`config.mk`:
```
export PLATFORM = ihp-sg13g2
export DESIGN_NAME = ivector_driver_flat
export DESIGN_NICKNAME = d
export VERILOG_FILES = /design/src/rtl/ivector_driver_pkg.sv /design/src/rtl/ivector_driver_if.sv /design/src/rtl/ivector_driver_expect_fifo.sv /design/src/rtl/ivector_driver.sv /design/src/flat_wrapper.sv
export SDC_FILE = /design/constraint.sdc
export NUM_CORES = 1
export LEC_CHECK = 0
export BUFFER_PORTS_ARGS = -buffer_cell sg13g2_buf_2
export CORE_MARGIN = 20
export CORE_UTILIZATION = 35
export DETAILED_ROUTE_END_ITERATION = 10
export SYNTH_ARGS = -nofsm -noshare
export SYNTH_HDL_FRONTEND = slang
export SYNTH_SLANG_ARGS = --single-unit
```
`constraint.sdc`:
```
create_clock -name CLK -period 1.7 [get_ports CLK]
set_clock_uncertainty 0.15 [all_clocks]
set_input_delay 0.255 -clock CLK [delete_from_list [all_inputs] [get_ports CLK]]
set_output_delay 0.255 -clock CLK [all_outputs]
set_load 0.02 [all_outputs]
```
`src/rtl/ivector_driver_pkg.sv`:
```
// ivector_driver_pkg
//   Shared widths, payload type and FSM state encodings for the IVector
//   say/heard echo driver.
//   Contents:
//     METH_W, V_W, PAY_W  field widths of one say/heard transaction
//     ivec_payload_t      packed {v, meth} transaction payload
//     S_IDLE..S_DONE      driver FSM state encodings
//     makePayload()       builds a payload from separate meth/v fields
package ivector_driver_pkg;

    localparam int METH_W = 6;
    localparam int V_W    = 4;
    localparam int PAY_W  = METH_W + V_W;

    typedef struct packed {
        logic [V_W-1:0]    v;
        logic [METH_W-1:0] meth;
    } ivec_payload_t;

    localparam logic [1:0] S_IDLE  = 2'd0;
    localparam logic [1:0] S_RUN   = 2'd1;
    localparam logic [1:0] S_DRAIN = 2'd2;
    localparam logic [1:0] S_DONE  = 2'd3;

    function automatic ivec_payload_t makePayload(input logic [METH_W-1:0] meth,
                                                  input logic [V_W-1:0]    v);
        ivec_payload_t p;
        p.meth = meth;
        p.v    = v;
        return p;
    endfunction

endpackage

```
`src/rtl/ivector_driver_if.sv`:
```
// ivector_driver_if
//   Say/heard echo bus between the driver (master) and the echo block (slave).
//   Signals:
//     say_ENA/say_meth/say_v      master -> slave, one say transfer when ENA=1
//     say_RDY                     slave  -> master, echo block can accept a say
//     heard_ENA/heard_meth/heard_v slave -> master, one heard transfer when ENA=1
//     heard_RDY                   master -> slave, driver can accept a heard
interface ivector_driver_if;
    import ivector_driver_pkg::*;

    logic              say_ENA;
    logic [METH_W-1:0] say_meth;
    logic [V_W-1:0]    say_v;
    logic              say_RDY;

    logic              heard_ENA;
    logic [METH_W-1:0] heard_meth;
    logic [V_W-1:0]    heard_v;
    logic              heard_RDY;

    modport master (
        output say_ENA, say_meth, say_v,
        input  say_RDY,
        input  heard_ENA, heard_meth, heard_v,
        output heard_RDY
    );

    modport slave (
        input  say_ENA, say_meth, say_v,
        output say_RDY,
        output heard_ENA, heard_meth, heard_v,
        input  heard_RDY
    );

endinterface

```
`src/rtl/ivector_driver_expect_fifo.sv`:
```
// ivector_driver_expect_fifo
//   Queue of expected {v,meth} payloads for says issued but not yet heard.
//   Ports:
//     CLK, nRST     clock, synchronous active-low reset (empties the queue)
//     i_enq         push i_enq_data (ignored when full)
//     o_enq_rdy     queue not full
//     i_deq         pop head (ignored when empty)
//     o_first       head entry
//     o_deq_rdy     queue not empty
//     o_count       current occupancy, 0..DEPTH
module ivector_driver_expect_fifo
    import ivector_driver_pkg::*;
#(
    parameter int DEPTH = 4
) (
    input  logic                     CLK,
    input  logic                     nRST,
    input  logic                     i_enq,
    input  ivec_payload_t            i_enq_data,
    output logic                     o_enq_rdy,
    input  logic                     i_deq,
    output ivec_payload_t            o_first,
    output logic                     o_deq_rdy,
    output logic [$clog2(DEPTH):0]   o_count
);

    localparam int AW = $clog2(DEPTH);
    localparam logic [AW:0] FULL = (AW+1)'(DEPTH);

    ivec_payload_t   r_mem [DEPTH];
    logic [AW-1:0]   r_wr_ptr;
    logic [AW-1:0]   r_rd_ptr;
    logic [AW:0]     r_count;
    logic            w_enq;
    logic            w_deq;

    assign o_enq_rdy = (r_count != FULL);
    assign o_deq_rdy = (r_count != '0);
    assign o_first   = r_mem[r_rd_ptr];
    assign o_count   = r_count;
    assign w_enq     = i_enq && o_enq_rdy;
    assign w_deq     = i_deq && o_deq_rdy;

    // DEPTH is a power of two, so the pointers wrap naturally.
    // A full queue refuses a push even when a pop lands in the same cycle.
    always_ff @(posedge CLK) begin
        if (!nRST) begin
            r_wr_ptr <= '0;
            r_rd_ptr <= '0;
            r_count  <= '0;
            for (int i = 0; i < DEPTH; i++) begin
                r_mem[i] <= '0;
            end
        end else begin
            if (w_enq) begin
                r_mem[r_wr_ptr] <= i_enq_data;
                r_wr_ptr        <= r_wr_ptr + 1'b1;
            end
            if (w_deq) begin
                r_rd_ptr <= r_rd_ptr + 1'b1;
            end
            case ({w_enq, w_deq})
                2'b10:   r_count <= r_count + 1'b1;
                2'b01:   r_count <= r_count - 1'b1;
                default: r_count <= r_count;
            endcase
        end
    end

endmodule

```
`src/rtl/ivector_driver.sv`:
```
// ivector_driver
//   Issues a burst of say transactions to an echo block and checks the
//   returning heard indications, in order, against the payloads it sent.
//   Ports:
//     CLK, nRST       clock, synchronous active-low reset
//     i_start_ENA     begin a burst (accepted only when o_start_RDY=1)
//     i_start_count   number of transactions in the burst
//     o_start_RDY     high in IDLE and DONE
//     bus             say/heard echo bus (master side)
//     o_done          burst complete
//     o_match_count   heard entries equal to expected
//     o_error_count   heard entries differing from expected
//     o_err_first     {v,meth} of the first mismatching heard, 0 if none
module ivector_driver
    import ivector_driver_pkg::*;
#(
    parameter int DEPTH = 4,
    parameter int CNT_W = 9
) (
    input  logic              CLK,
    input  logic              nRST,
    input  logic              i_start_ENA,
    input  logic [CNT_W-1:0]  i_start_count,
    output logic              o_start_RDY,
    ivector_driver_if.master  bus,
    output logic              o_done,
    output logic [CNT_W-1:0]  o_match_count,
    output logic [CNT_W-1:0]  o_error_count,
    output logic [PAY_W-1:0]  o_err_first
);

    localparam int OCC_W = $clog2(DEPTH) + 1;

    logic [1:0]       r_state;
    logic [CNT_W-1:0] r_count;
    logic [CNT_W-1:0] r_issue_idx;
    logic [CNT_W-1:0] r_heard_idx;
    logic [CNT_W-1:0] r_match;
    logic [CNT_W-1:0] r_error;
    ivec_payload_t    r_err_first;

    logic             w_start_acc;
    logic             w_say_ena;
    logic             w_heard_fire;
    logic             w_enq_rdy;
    logic             w_deq_rdy;
    logic [OCC_W-1:0] w_outstanding;
    logic [CNT_W-1:0] w_issue_next;
    logic [CNT_W-1:0] w_heard_next;
    ivec_payload_t    w_issue_pay;
    ivec_payload_t    w_heard_pay;
    ivec_payload_t    w_expect;

    assign o_start_RDY   = (r_state == S_IDLE) || (r_state == S_DONE);
    assign o_done        = (r_state == S_DONE);
    assign o_match_count = r_match;
    assign o_error_count = r_error;
    assign o_err_first   = r_err_first;

    assign w_start_acc  = i_start_ENA && o_start_RDY;
    assign w_issue_next = r_issue_idx + 1'b1;
    assign w_heard_next = r_heard_idx + 1'b1;

    // Payload is derived from the issue index so the echo return can be
    // checked without storing the burst contents anywhere else.
    assign w_issue_pay = makePayload(r_issue_idx[METH_W-1:0], ~r_issue_idx[V_W-1:0]);
    assign w_heard_pay = makePayload(bus.heard_meth, bus.heard_v);

    // Issue is gated on queue space as seen at the start of the cycle, so a
    // pop in the same cycle never frees a slot early.
    assign w_say_ena    = (r_state == S_RUN) && bus.say_RDY &&
                          (r_issue_idx < r_count) && w_enq_rdy;
    assign bus.say_ENA  = w_say_ena;
    assign bus.say_meth = w_issue_pay.meth;
    assign bus.say_v    = w_issue_pay.v;

    // A heard arriving with nothing outstanding is the peer's fault and is dropped.
    assign bus.heard_RDY = (w_outstanding != '0);
    assign w_heard_fire  = bus.heard_ENA && w_deq_rdy;

    ivector_driver_expect_fifo #(
        .DEPTH (DEPTH)
    ) u_expect (
        .CLK        (CLK),
        .nRST       (nRST),
        .i_enq      (w_say_ena),
        .i_enq_data (w_issue_pay),
        .o_enq_rdy  (w_enq_rdy),
        .i_deq      (w_heard_fire),
        .o_first    (w_expect),
        .o_deq_rdy  (w_deq_rdy),
        .o_count    (w_outstanding)
    );

    // Burst sequencing: a zero-length burst goes straight to DONE; RUN ends on
    // the cycle the last say issues and DRAIN ends on the cycle the last heard lands.
    always_ff @(posedge CLK) begin
        if (!nRST) begin
            r_state     <= S_IDLE;
            r_count     <= '0;
            r_issue_idx <= '0;
        end else begin
            case (r_state)
                S_IDLE, S_DONE: begin
                    if (i_start_ENA) begin
                        r_count     <= i_start_count;
                        r_issue_idx <= '0;
                        r_state     <= (i_start_count == '0) ? S_DONE : S_RUN;
                    end
                end
                S_RUN: begin
                    if (w_say_ena) begin
                        r_issue_idx <= w_issue_next;
                        if (w_issue_next == r_count) begin
                            r_state <= S_DRAIN;
                        end
                    end
                end
                S_DRAIN: begin
                    if (w_heard_fire && (w_heard_next == r_count)) begin
                        r_state <= S_DONE;
                    end
                end
                default: r_state <= S_IDLE;
            endcase
        end
    end

    // Result bookkeeping: counters wrap; only the first mismatch is captured.
    always_ff @(posedge CLK) begin
        if (!nRST) begin
            r_heard_idx <= '0;
            r_match     <= '0;
            r_error     <= '0;
            r_err_first <= '0;
        end else if (w_start_acc) begin
            r_heard_idx <= '0;
            r_match     <= '0;
            r_error     <= '0;
            r_err_first <= '0;
        end else if (w_heard_fire) begin
            r_heard_idx <= w_heard_next;
            if (w_heard_pay == w_expect) begin
                r_match <= r_match + 1'b1;
            end else begin
                r_error <= r_error + 1'b1;
                if (r_error == '0) begin
                    r_err_first <= w_heard_pay;
                end
            end
        end
    end

endmodule
```
`src/flat_wrapper.sv`:
```
// flat-port wrapper written by rule: the top's interface ports become plain ports
module ivector_driver_flat import ivector_driver_pkg::*;
#(
    parameter int DEPTH = 4,
    parameter int CNT_W = 9
)
  (CLK, nRST, i_start_ENA, i_start_count, o_start_RDY, o_done, o_match_count, o_error_count, o_err_first, bus_say_ENA, bus_say_meth, bus_say_v, bus_say_RDY, bus_heard_ENA, bus_heard_meth, bus_heard_v, bus_heard_RDY);
  ivector_driver_if bus_i ();
  input  logic CLK;
  input  logic nRST;
  input  logic i_start_ENA;
  input  logic [CNT_W-1:0] i_start_count;
  output logic o_start_RDY;
  output logic o_done;
  output logic [CNT_W-1:0] o_match_count;
  output logic [CNT_W-1:0] o_error_count;
  output logic [PAY_W-1:0] o_err_first;
  output wire logic [$bits(bus_i.say_ENA)-1:0] bus_say_ENA;
  output wire logic [$bits(bus_i.say_meth)-1:0] bus_say_meth;
  output wire logic [$bits(bus_i.say_v)-1:0] bus_say_v;
  input wire logic [$bits(bus_i.say_RDY)-1:0] bus_say_RDY;
  input wire logic [$bits(bus_i.heard_ENA)-1:0] bus_heard_ENA;
  input wire logic [$bits(bus_i.heard_meth)-1:0] bus_heard_meth;
  input wire logic [$bits(bus_i.heard_v)-1:0] bus_heard_v;
  output wire logic [$bits(bus_i.heard_RDY)-1:0] bus_heard_RDY;
  assign bus_say_ENA = bus_i.say_ENA;
  assign bus_say_meth = bus_i.say_meth;
  assign bus_say_v = bus_i.say_v;
  assign bus_i.say_RDY = bus_say_RDY;
  assign bus_i.heard_ENA = bus_heard_ENA;
  assign bus_i.heard_meth = bus_heard_meth;
  assign bus_i.heard_v = bus_heard_v;
  assign bus_heard_RDY = bus_i.heard_RDY;
  ivector_driver #(.DEPTH(DEPTH), .CNT_W(CNT_W)) u_core (.CLK(CLK), .nRST(nRST), .i_start_ENA(i_start_ENA), .i_start_count(i_start_count), .o_start_RDY(o_start_RDY), .bus(bus_i), .o_done(o_done), .o_match_count(o_match_count), .o_error_count(o_error_count), .o_err_first(o_err_first));
endmodule
```
==> summary.txt, run 1 <==
Most used DFF post-synth -> dfrbpq_1
Clock Tree Buf Depth -> 2
Cells after Synth -> 668
Crit-path max FO -> 7
Setup CP Type -> reg2reg
Metal3 WL -> 9.10 mm
Endpoint, Worst Hold -> u_core.u_expect.o_count[1]
First-pass GRT wire length -> 33.0 mm
Flops & latches, synth -> 106
Routed WL -> 21.0 mm
Sequential area share after synthesis -> 47.9%
Syn_area_per_cell -> 16.2 um^2
Arr. time, crit path -> 1.78 ns
Largest net degree at the start of global routing -> 17
Simple-Gate Fraction of Synth Area -> 24.0%
Dominant cells by area after synthesis -> dfrbpq_1 (48%), nand2b_1 (5.4%), a21oi_1 (5.1%)
Post-synthesis xor/xnor area fraction -> 7.50%
Routed wire per std cell -> 22.7 um
Taps Inserted -> 0
Initial DRC Count -> 181
Antenna violations before repair -> 0
CTS H-Tree Depth -> 4
I/O pin total -> 66
Initial Util -> 36.3%
Yosys Warn Count -> 1
All-layer global routing usage -> 6.10%
VDD IR max -> 9.15 mV
Detailed placer's ending HPWL -> 16.4 mm
Die W -> 216 um
Worst reg2reg path depth -> 10
Core area -> 29900 um^2
Routed Antenna Nets -> 0
FF-to-FF setup slack -> -0.05 ns
Rows -> 45
Final worst slack -> -0.0531 ns
DR WL Metal4 -> 578 um
Critical path required time -> 1.73 ns
Vias in the first global route -> 5117
Run status -> finished with violations
Dominant cell type by area after synthesis -> dfrbpq_1
Fin. max-slew vios -> 0
Reg-to-reg endpoint -> u_core.o_match_count[2]
Min-Delay Path Depth -> 3
Worst-skew pair later-pin latency -> 0.30 ns
Worst Min Path Start -> bus_heard_ENA
DR pass1 iterations -> 4
Yosys top cell area share -> 47.9%
RSZ-0062 raised after global routing -> yes
Leakage -> 1070 nW
Tmin final -> 1.75 ns
Hold_ws -> 0.0407 ns
Layout cell share with drive strength beyond 1 -> 15.8%
Reg clk slew, reported paths -> 0.03 ns
Mux contribution to synthesized area -> 5.19%
Failing checks -> max-fanout violations, negative setup slack
Antenna cells -> 0
Hold Fails Final Rpt -> 0
WL Metal2 -> 11.3 mm
Synth Cell Area -> 10800 um^2
Max-fanout violation count -> 1
DR DRC count -> 0
Clock root cell -> buf_8
Vias per cell -> 5.38
Max cap viols -> 0
Compound-cell area share of the yosys netlist -> 9.27%
CTS tree -> done
Slew @ Worst Pin -> 0.311 ns
Synthesis-to-finish area growth -> 28.3%
Part of the cycle the worst path needs -> 103%
Largest family of logic cells by synthesized area -> simple AND/OR/NAND/NOR gates
Die ar. -> 46700 um^2
Nets -> 937
Die H -> 216 um
Synth cell count leaders -> dfrbpq_1 (106), nand2_1 (72), nand2b_1 (65)
Routed vias -> 4986
Final core utilization -> 46.6%
Clock sink total -> 106
Count leader, synth -> dfrbpq_1
Post-synth cell types -> 35
Hold Path Class -> in2reg
Fmax -> 570 MHz
Rel. slew slack -> 87.6%
Power per cell area -> 445 nW/um^2
PortBufs -> 65
Crit start category -> register
Worst setup EP type -> register
Placer Congestion -> 0.504
Num CTS Buffers -> 17
Endpoints failing setup -> 12
Gr ovfl total -> 0
[repair_timing]
action | 4_1_cts | 5_1_grt
setup endpoints to repair | 52 | 58
hold buffers | 11 | 0
setup buffers | 6 | 10
hold endpoints to repair | 13 | 0
gates cloned | 0 | 0
pin swaps | 9 | 13
gates resized for setup | 15 | 29
[per-stage QoR]
step	setup WS [ns]	cells	TNS [ns]	power, mW	area [um^2]
final	-0.0531	926	-0.235	6.19	13900
after global routing	-0.187	926	-3.33	6.39	13900
after CTS	-0.0772	917	-0.790	6.21	13700
after detailed placement	-0.106	868	-2.16	3.93	12500
after global placement	-0.0555	868	-0.613	3.93	12500
after floorplan	0.00220	773	0	3.79	11600
[critical path: stages (launching register included)]
cell	delay, ns
dfrbpq_2	0.21
buf_8	0.09
mux4_1	0.22
xnor2_1	0.08
nand4_1	0.16
nor4_2	0.21
buf_2	0.16
buf_1	0.08
nand3_1	0.09
xor2_1	0.12
nor2_1	0.06
[kinds of logic (layout without fill, tap and decap cells)]
kind of cell,after synthesis,count (layout)
AOI/OAI and AO/OA,103,103
xor gates and xnor gates,56,56
buffers and inverters,85,238
DFF,106,106
muxes,20,20
other,1,106
and+or+nand+nor,297,297
[state kept, by name, indices dropped and copies added, names as in the netlist, named ones only]
register,count
u_core.u_expect.r_mem,40
u_core.o_err_first,10
u_core.o_error_count,9
u_core.o_match_count,9
u_core.r_count,9
u_core.r_heard_idx,9
u_core.r_issue_idx,9
u_core.u_expect.o_count,3
u_core.r_state,2
u_core.u_expect.r_rd_ptr,2
u_core.u_expect.r_wr_ptr,2
[layout make-up]
| type | count | area [um^2] |
|---|---|---|
| clock buffers | 26 | 815 |
| clock inverters | 6 | 32.7 |
| fillers | 1781 | 16000 |
| inverters | 25 | 151 |
| multi-input cells | 476 | 5060 |
| flip-flops and latches | 106 | 5210 |
| tie cells | 106 | 769 |
| repair buffers | 181 | 1880 |
[cell usage in the layout (no fill, tap or decap), types with 5 or more instances in the layout]
cell type	count
xor2_1	22
dfrbpq_1	95
a221oi_1	8
and3_1	10
nor3_2	5
nor4_1	10
mux4_1	10
nor3_1	12
xnor2_1	34
a21oi_1	59
a21o_1	5
mux2_1	10
nand3_1	18
nand4_1	10
buf_4	6
buf_2	81
buf_16	18
buf_1	78
nor2b_1	17
nand2b_1	65
tiehi	106
nand2_1	69
inv_1	29
dlygate4sd3_1	11
buf_8	13
o21ai_1	26
nor2_1	48
and2_1	15
dfrbpq_2	11
[power by group]
group,total [mW],internal [mW],switching [mW]
sequential,3.46,3.44,0.0259
clock,2.23,1.48,0.751
combinational,0.495,0.246,0.248
total,6.19,5.16,1.03
[metal layers]
layer | share of wire [%] | GRT usage, %
Metal5 | 0.029 | 0
Metal2 | 54 | 15.4
Metal3 | 43 | 9.60
Metal4 | 2.7 | 0
[worst max path at each step]
stage                               to  slack, ns  cells after the start
2_1_floorplan  u_core.o_match_count[8]      0.002                      9
3_3_place_gp   u_core.o_error_count[4]      -0.06                     10
3_5_place_dp   u_core.o_error_count[4]      -0.11                     10
4_1_cts        u_core.o_match_count[2]      -0.08                     10
5_1_grt        u_core.o_match_count[3]      -0.19                     10
6_report       u_core.o_match_count[2]      -0.05                     10
(Power assumes the default switching activity.)
==> inputs of run 2 (changes only) <==
--- a/config.mk
+++ b/config.mk
@@ -6,6 +6,7 @@
 export NUM_CORES = 1
 export LEC_CHECK = 0
 export BUFFER_PORTS_ARGS = -buffer_cell sg13g2_buf_2
+export CORE_ASPECT_RATIO = 1.1
 export CORE_MARGIN = 20
 export CORE_UTILIZATION = 35
 export DETAILED_ROUTE_END_ITERATION = 10
==> run 2 against run 1 <==
The run still ends with max-fanout violations, negative setup slack unresolved. Die area hardly changed. Wire length rose by 1.3%. Utilization down 0.66 points. Sequential share of layout area is 0.12 points lower. Final area increased by 0.27%. First-iteration DRC count is 36% higher. Register-to-register slack lost 0.06 ns. Combinational power is essentially flat. Global-route usage is 0.076 points higher. Setup slack got worse by 0.064 ns. Critical path type unchanged. Highest routed layer unchanged.
==> summary.txt, run 2 (synthesized netlist as in run 1, its figures left out) <==
Run status -> finished with violations
Failing checks -> max-fanout violations, negative setup slack
Clock Tree Buf Depth -> 2 (unchanged)
CTS H-Tree Depth -> 4 (unchanged)
Hold Path Class -> in2reg
Critical path required time -> 1.73 ns (about the same)
Nets -> 931 (-0.64%)
DR WL Metal4 -> 373 um (-35%)
Antenna violations before repair -> 0 (unchanged)
Power per cell area -> 444 nW/um^2 (-0.23%)
Worst Min Path Start -> bus_heard_ENA
Rows -> 48 (+6.7%)
RSZ-0062 raised after global routing -> yes
CTS tree -> done
Min-Delay Path Depth -> 3 (unchanged)
Clock share of power -> 36.1% (about the same)
Largest net degree at the start of global routing -> 17 (unchanged)
Crit-path leading delay family -> buffers and inverters
Non-Filler Instances -> 920 (-0.65%)
Hold Fails Final Rpt -> 0 (unchanged)
Vias per cell -> 5.45 (+1.3%)
Delay of the slowest critical-path stage -> 0.23 ns (about the same)
DR DRC count -> 0 (unchanged)
First-pass GRT wire length -> 33.2 mm (+0.52%)
Part of the cycle the worst path needs -> 107% (+3.7 points)
Endpoints failing setup -> 17 (+5)
CP max-delay cell -> mux4_1
Initial Util -> 35.7% (-0.61 points)
Worst-skew pair later-pin latency -> 0.30 ns (about the same)
Crit start category -> register
Antenna cells -> 0 (unchanged)
Clock sink total -> 106 (unchanged)
Routed Antenna Nets -> 0 (unchanged)
Comb pwr share -> 8.0% (about the same)
Slew @ Worst Pin -> 0.279 ns (-0.0322 ns)
Switch Pwr -> 1.03 mW (+0.38%)
Most frequent cells in the layout -> tiehi (106), dfrbpq_1 (96), buf_2 (82), nand2_1 (72), buf_1 (70)
Worst setup EP type -> register
Arr. time, crit path -> 1.85 ns (+0.07 ns)
Die W -> 208 um (-3.8%)
Synthesis-to-finish area growth -> 28.7%
Final worst slack -> -0.117 ns (-0.0636 ns)
Vias in the first global route -> 5091 (-0.51%)
VDD IR max -> 11.8 mV (+29%)
Initial DRC Count -> 246 (+36%)
Number of flip-flops under the largest register name -> 40 (unchanged)
Crit-path max FO -> 8 (+1)
Commonest non-fill, non-tap cell in the layout -> tiehi
Die ar. -> 46700 um^2 (about the same)
Max-fanout violation count -> 1 (unchanged)
Levels on crit path -> 11 (+1)
Rel. slew slack -> 88.9% (+1.3 points)
Top routing layer in use -> Metal5
Endpoint, Worst Hold -> u_core.u_expect.o_count[1]
Setup CP Type -> reg2reg
Setup_tns -> -1.08 ns (-0.843 ns)
Placed cells -> 860 (-0.92%)
Worst reg2reg path depth -> 11 (+1)
Metal3 WL -> 9.02 mm (-0.86%)
Fmax -> 550 MHz (-3.5%)
Gr ovfl total -> 0 (unchanged)
DR pass1 iterations -> 4 (unchanged)
I/O pin total -> 66 (unchanged)
Taps Inserted -> 0 (unchanged)
Power, Total -> 6.19 mW (about the same)
Routed vias -> 5016 (+0.60%)
Core area -> 30400 um^2 (+1.7%)
WL Metal2 -> 11.9 mm (+5.0%)
Crit path buffers/inverters -> 4 (+1)
Sw Share -> 16.6% (+0.056 points)
Max cap viols -> 0 (unchanged)
All-layer global routing usage -> 6.17% (+0.076 points)
Die H -> 225 um (+4.0%)
Int Pwr -> 5.16 mW (about the same)
Largest Register -> u_core.u_expect.r_mem
PortBufs -> 65 (unchanged)
Placer Congestion -> 0.467 (-7.3%)
Clock root cell -> buf_8
Leakage -> 1100 nW (+2.8%)
Tmin final -> 1.82 ns (+0.0636 ns)
Cells along the critical path -> buf_16 > mux4_1 > xnor2_1 > nand4_1 > nor4_2 > buf_2 > buf_1 > nand3_1 > buf_4 > o21ai_1 > a21oi_2
Detailed placer's ending HPWL -> 16.3 mm (-0.15%)
Reg-to-reg endpoint -> u_core.o_match_count[7]
Routed WL -> 21.3 mm (+1.3%)
Fin. max-slew vios -> 0 (unchanged)
FF-to-FF setup slack -> -0.12 ns (-0.06 ns)
Num CTS Buffers -> 17 (unchanged)
Sequential share of power -> 56.0% (about the same)
Layout cell share with drive strength beyond 1 -> 16.5% (+0.76 points)
Reg clk slew, reported paths -> 0.03 ns (about the same)
Routed wire per std cell -> 23.2 um (+2.0%)
[run 2: changes by cell type in the layout (fill, tap and decap cells not counted), moves of 3 or more]
cell,before,now
nor4_1,10,7
buf_1,78,70
nand2_1,69,72
nand2_2,3,0
buf_8,13,17
nor4_2,2,5
nor2_2,1,4
nor2_1,48,45
[run 2: how the worst max path moves through the flow]
stage | endpoint | slack, ns
after detailed placement | u_core.o_match_count[4] | -0.08
after global routing | u_core.o_match_count[7] | -0.24
after CTS | u_core.o_error_count[4] | -0.09
after global placement | u_core.o_match_count[4] | -0.07
after floorplan | u_core.o_match_count[8] | 0.002
final | u_core.o_match_count[7] | -0.12
[run 2: repair_timing]
| item | in CTS | in global routing |
|---|---|---|
| hold endpoints to repair | 10 | 0 |
| hold buffers | 10 | 0 |
| setup endpoints to repair | 29 | 73 |
| pin swaps | 6 | 21 |
| setup buffers | 10 | 13 |
| gates resized for setup | 14 | 39 |
[run 2: cell type report]
| class | instances | area, um^2 |
|---|---|---|
| Fill cell | 1814 | 16400 |
| Inverter | 25 | 149 |
| Timing Repair Buffer | 175 | 1880 |
| Tie cell | 106 | 769 |
| Sequential cell | 106 | 5210 |
| Multi-Input combinational cell | 476 | 5100 |
| Clock buffer | 26 | 815 |
| Clock inverter | 6 | 32.7 |
[run 2: power by group through the flow]
stage               logic [mW]  registers, mW  clock network [mW]
detailed placement       0.434           3.50                   0
global route             0.543           3.47                2.37
floorplan                0.307           3.48                   0
CTS                      0.464           3.46                2.28
finish                   0.494           3.47                2.23
global placement         0.433           3.49                   0
[run 2: through the flow]
step                hold WS [ns]  setup WS (ns)  instance area (um^2)  utilization [%]
floorplan                  0.133        0.00220                 11600                -
global placement           0.139        -0.0717                 12500             41.1
detailed placement         0.144        -0.0781                 12500             41.1
CTS                       0.0455        -0.0920                 13600             44.9
global route              0.0590         -0.235                 14000             45.9
finish                    0.0502         -0.117                 14000             45.9
[run 2: layer usage]
layer	global-route usage [%]	up-vias
Metal5	0	-
Metal4	0	3
Metal3	9.44	75
Metal2	15.9	2231
Metal1	-	2707
[run 2: worst register-to-register path, stage delays in order, from the launching register on]
cell and delay [ns]:
dfrbpq_2 0.20, buf_16 0.09, mux4_1 0.23, xnor2_1 0.09, nand4_1 0.16, nor4_2 0.16
buf_2 0.13, buf_1 0.07, nand3_1 0.08, buf_4 0.11, o21ai_1 0.14, a21oi_2 0.08
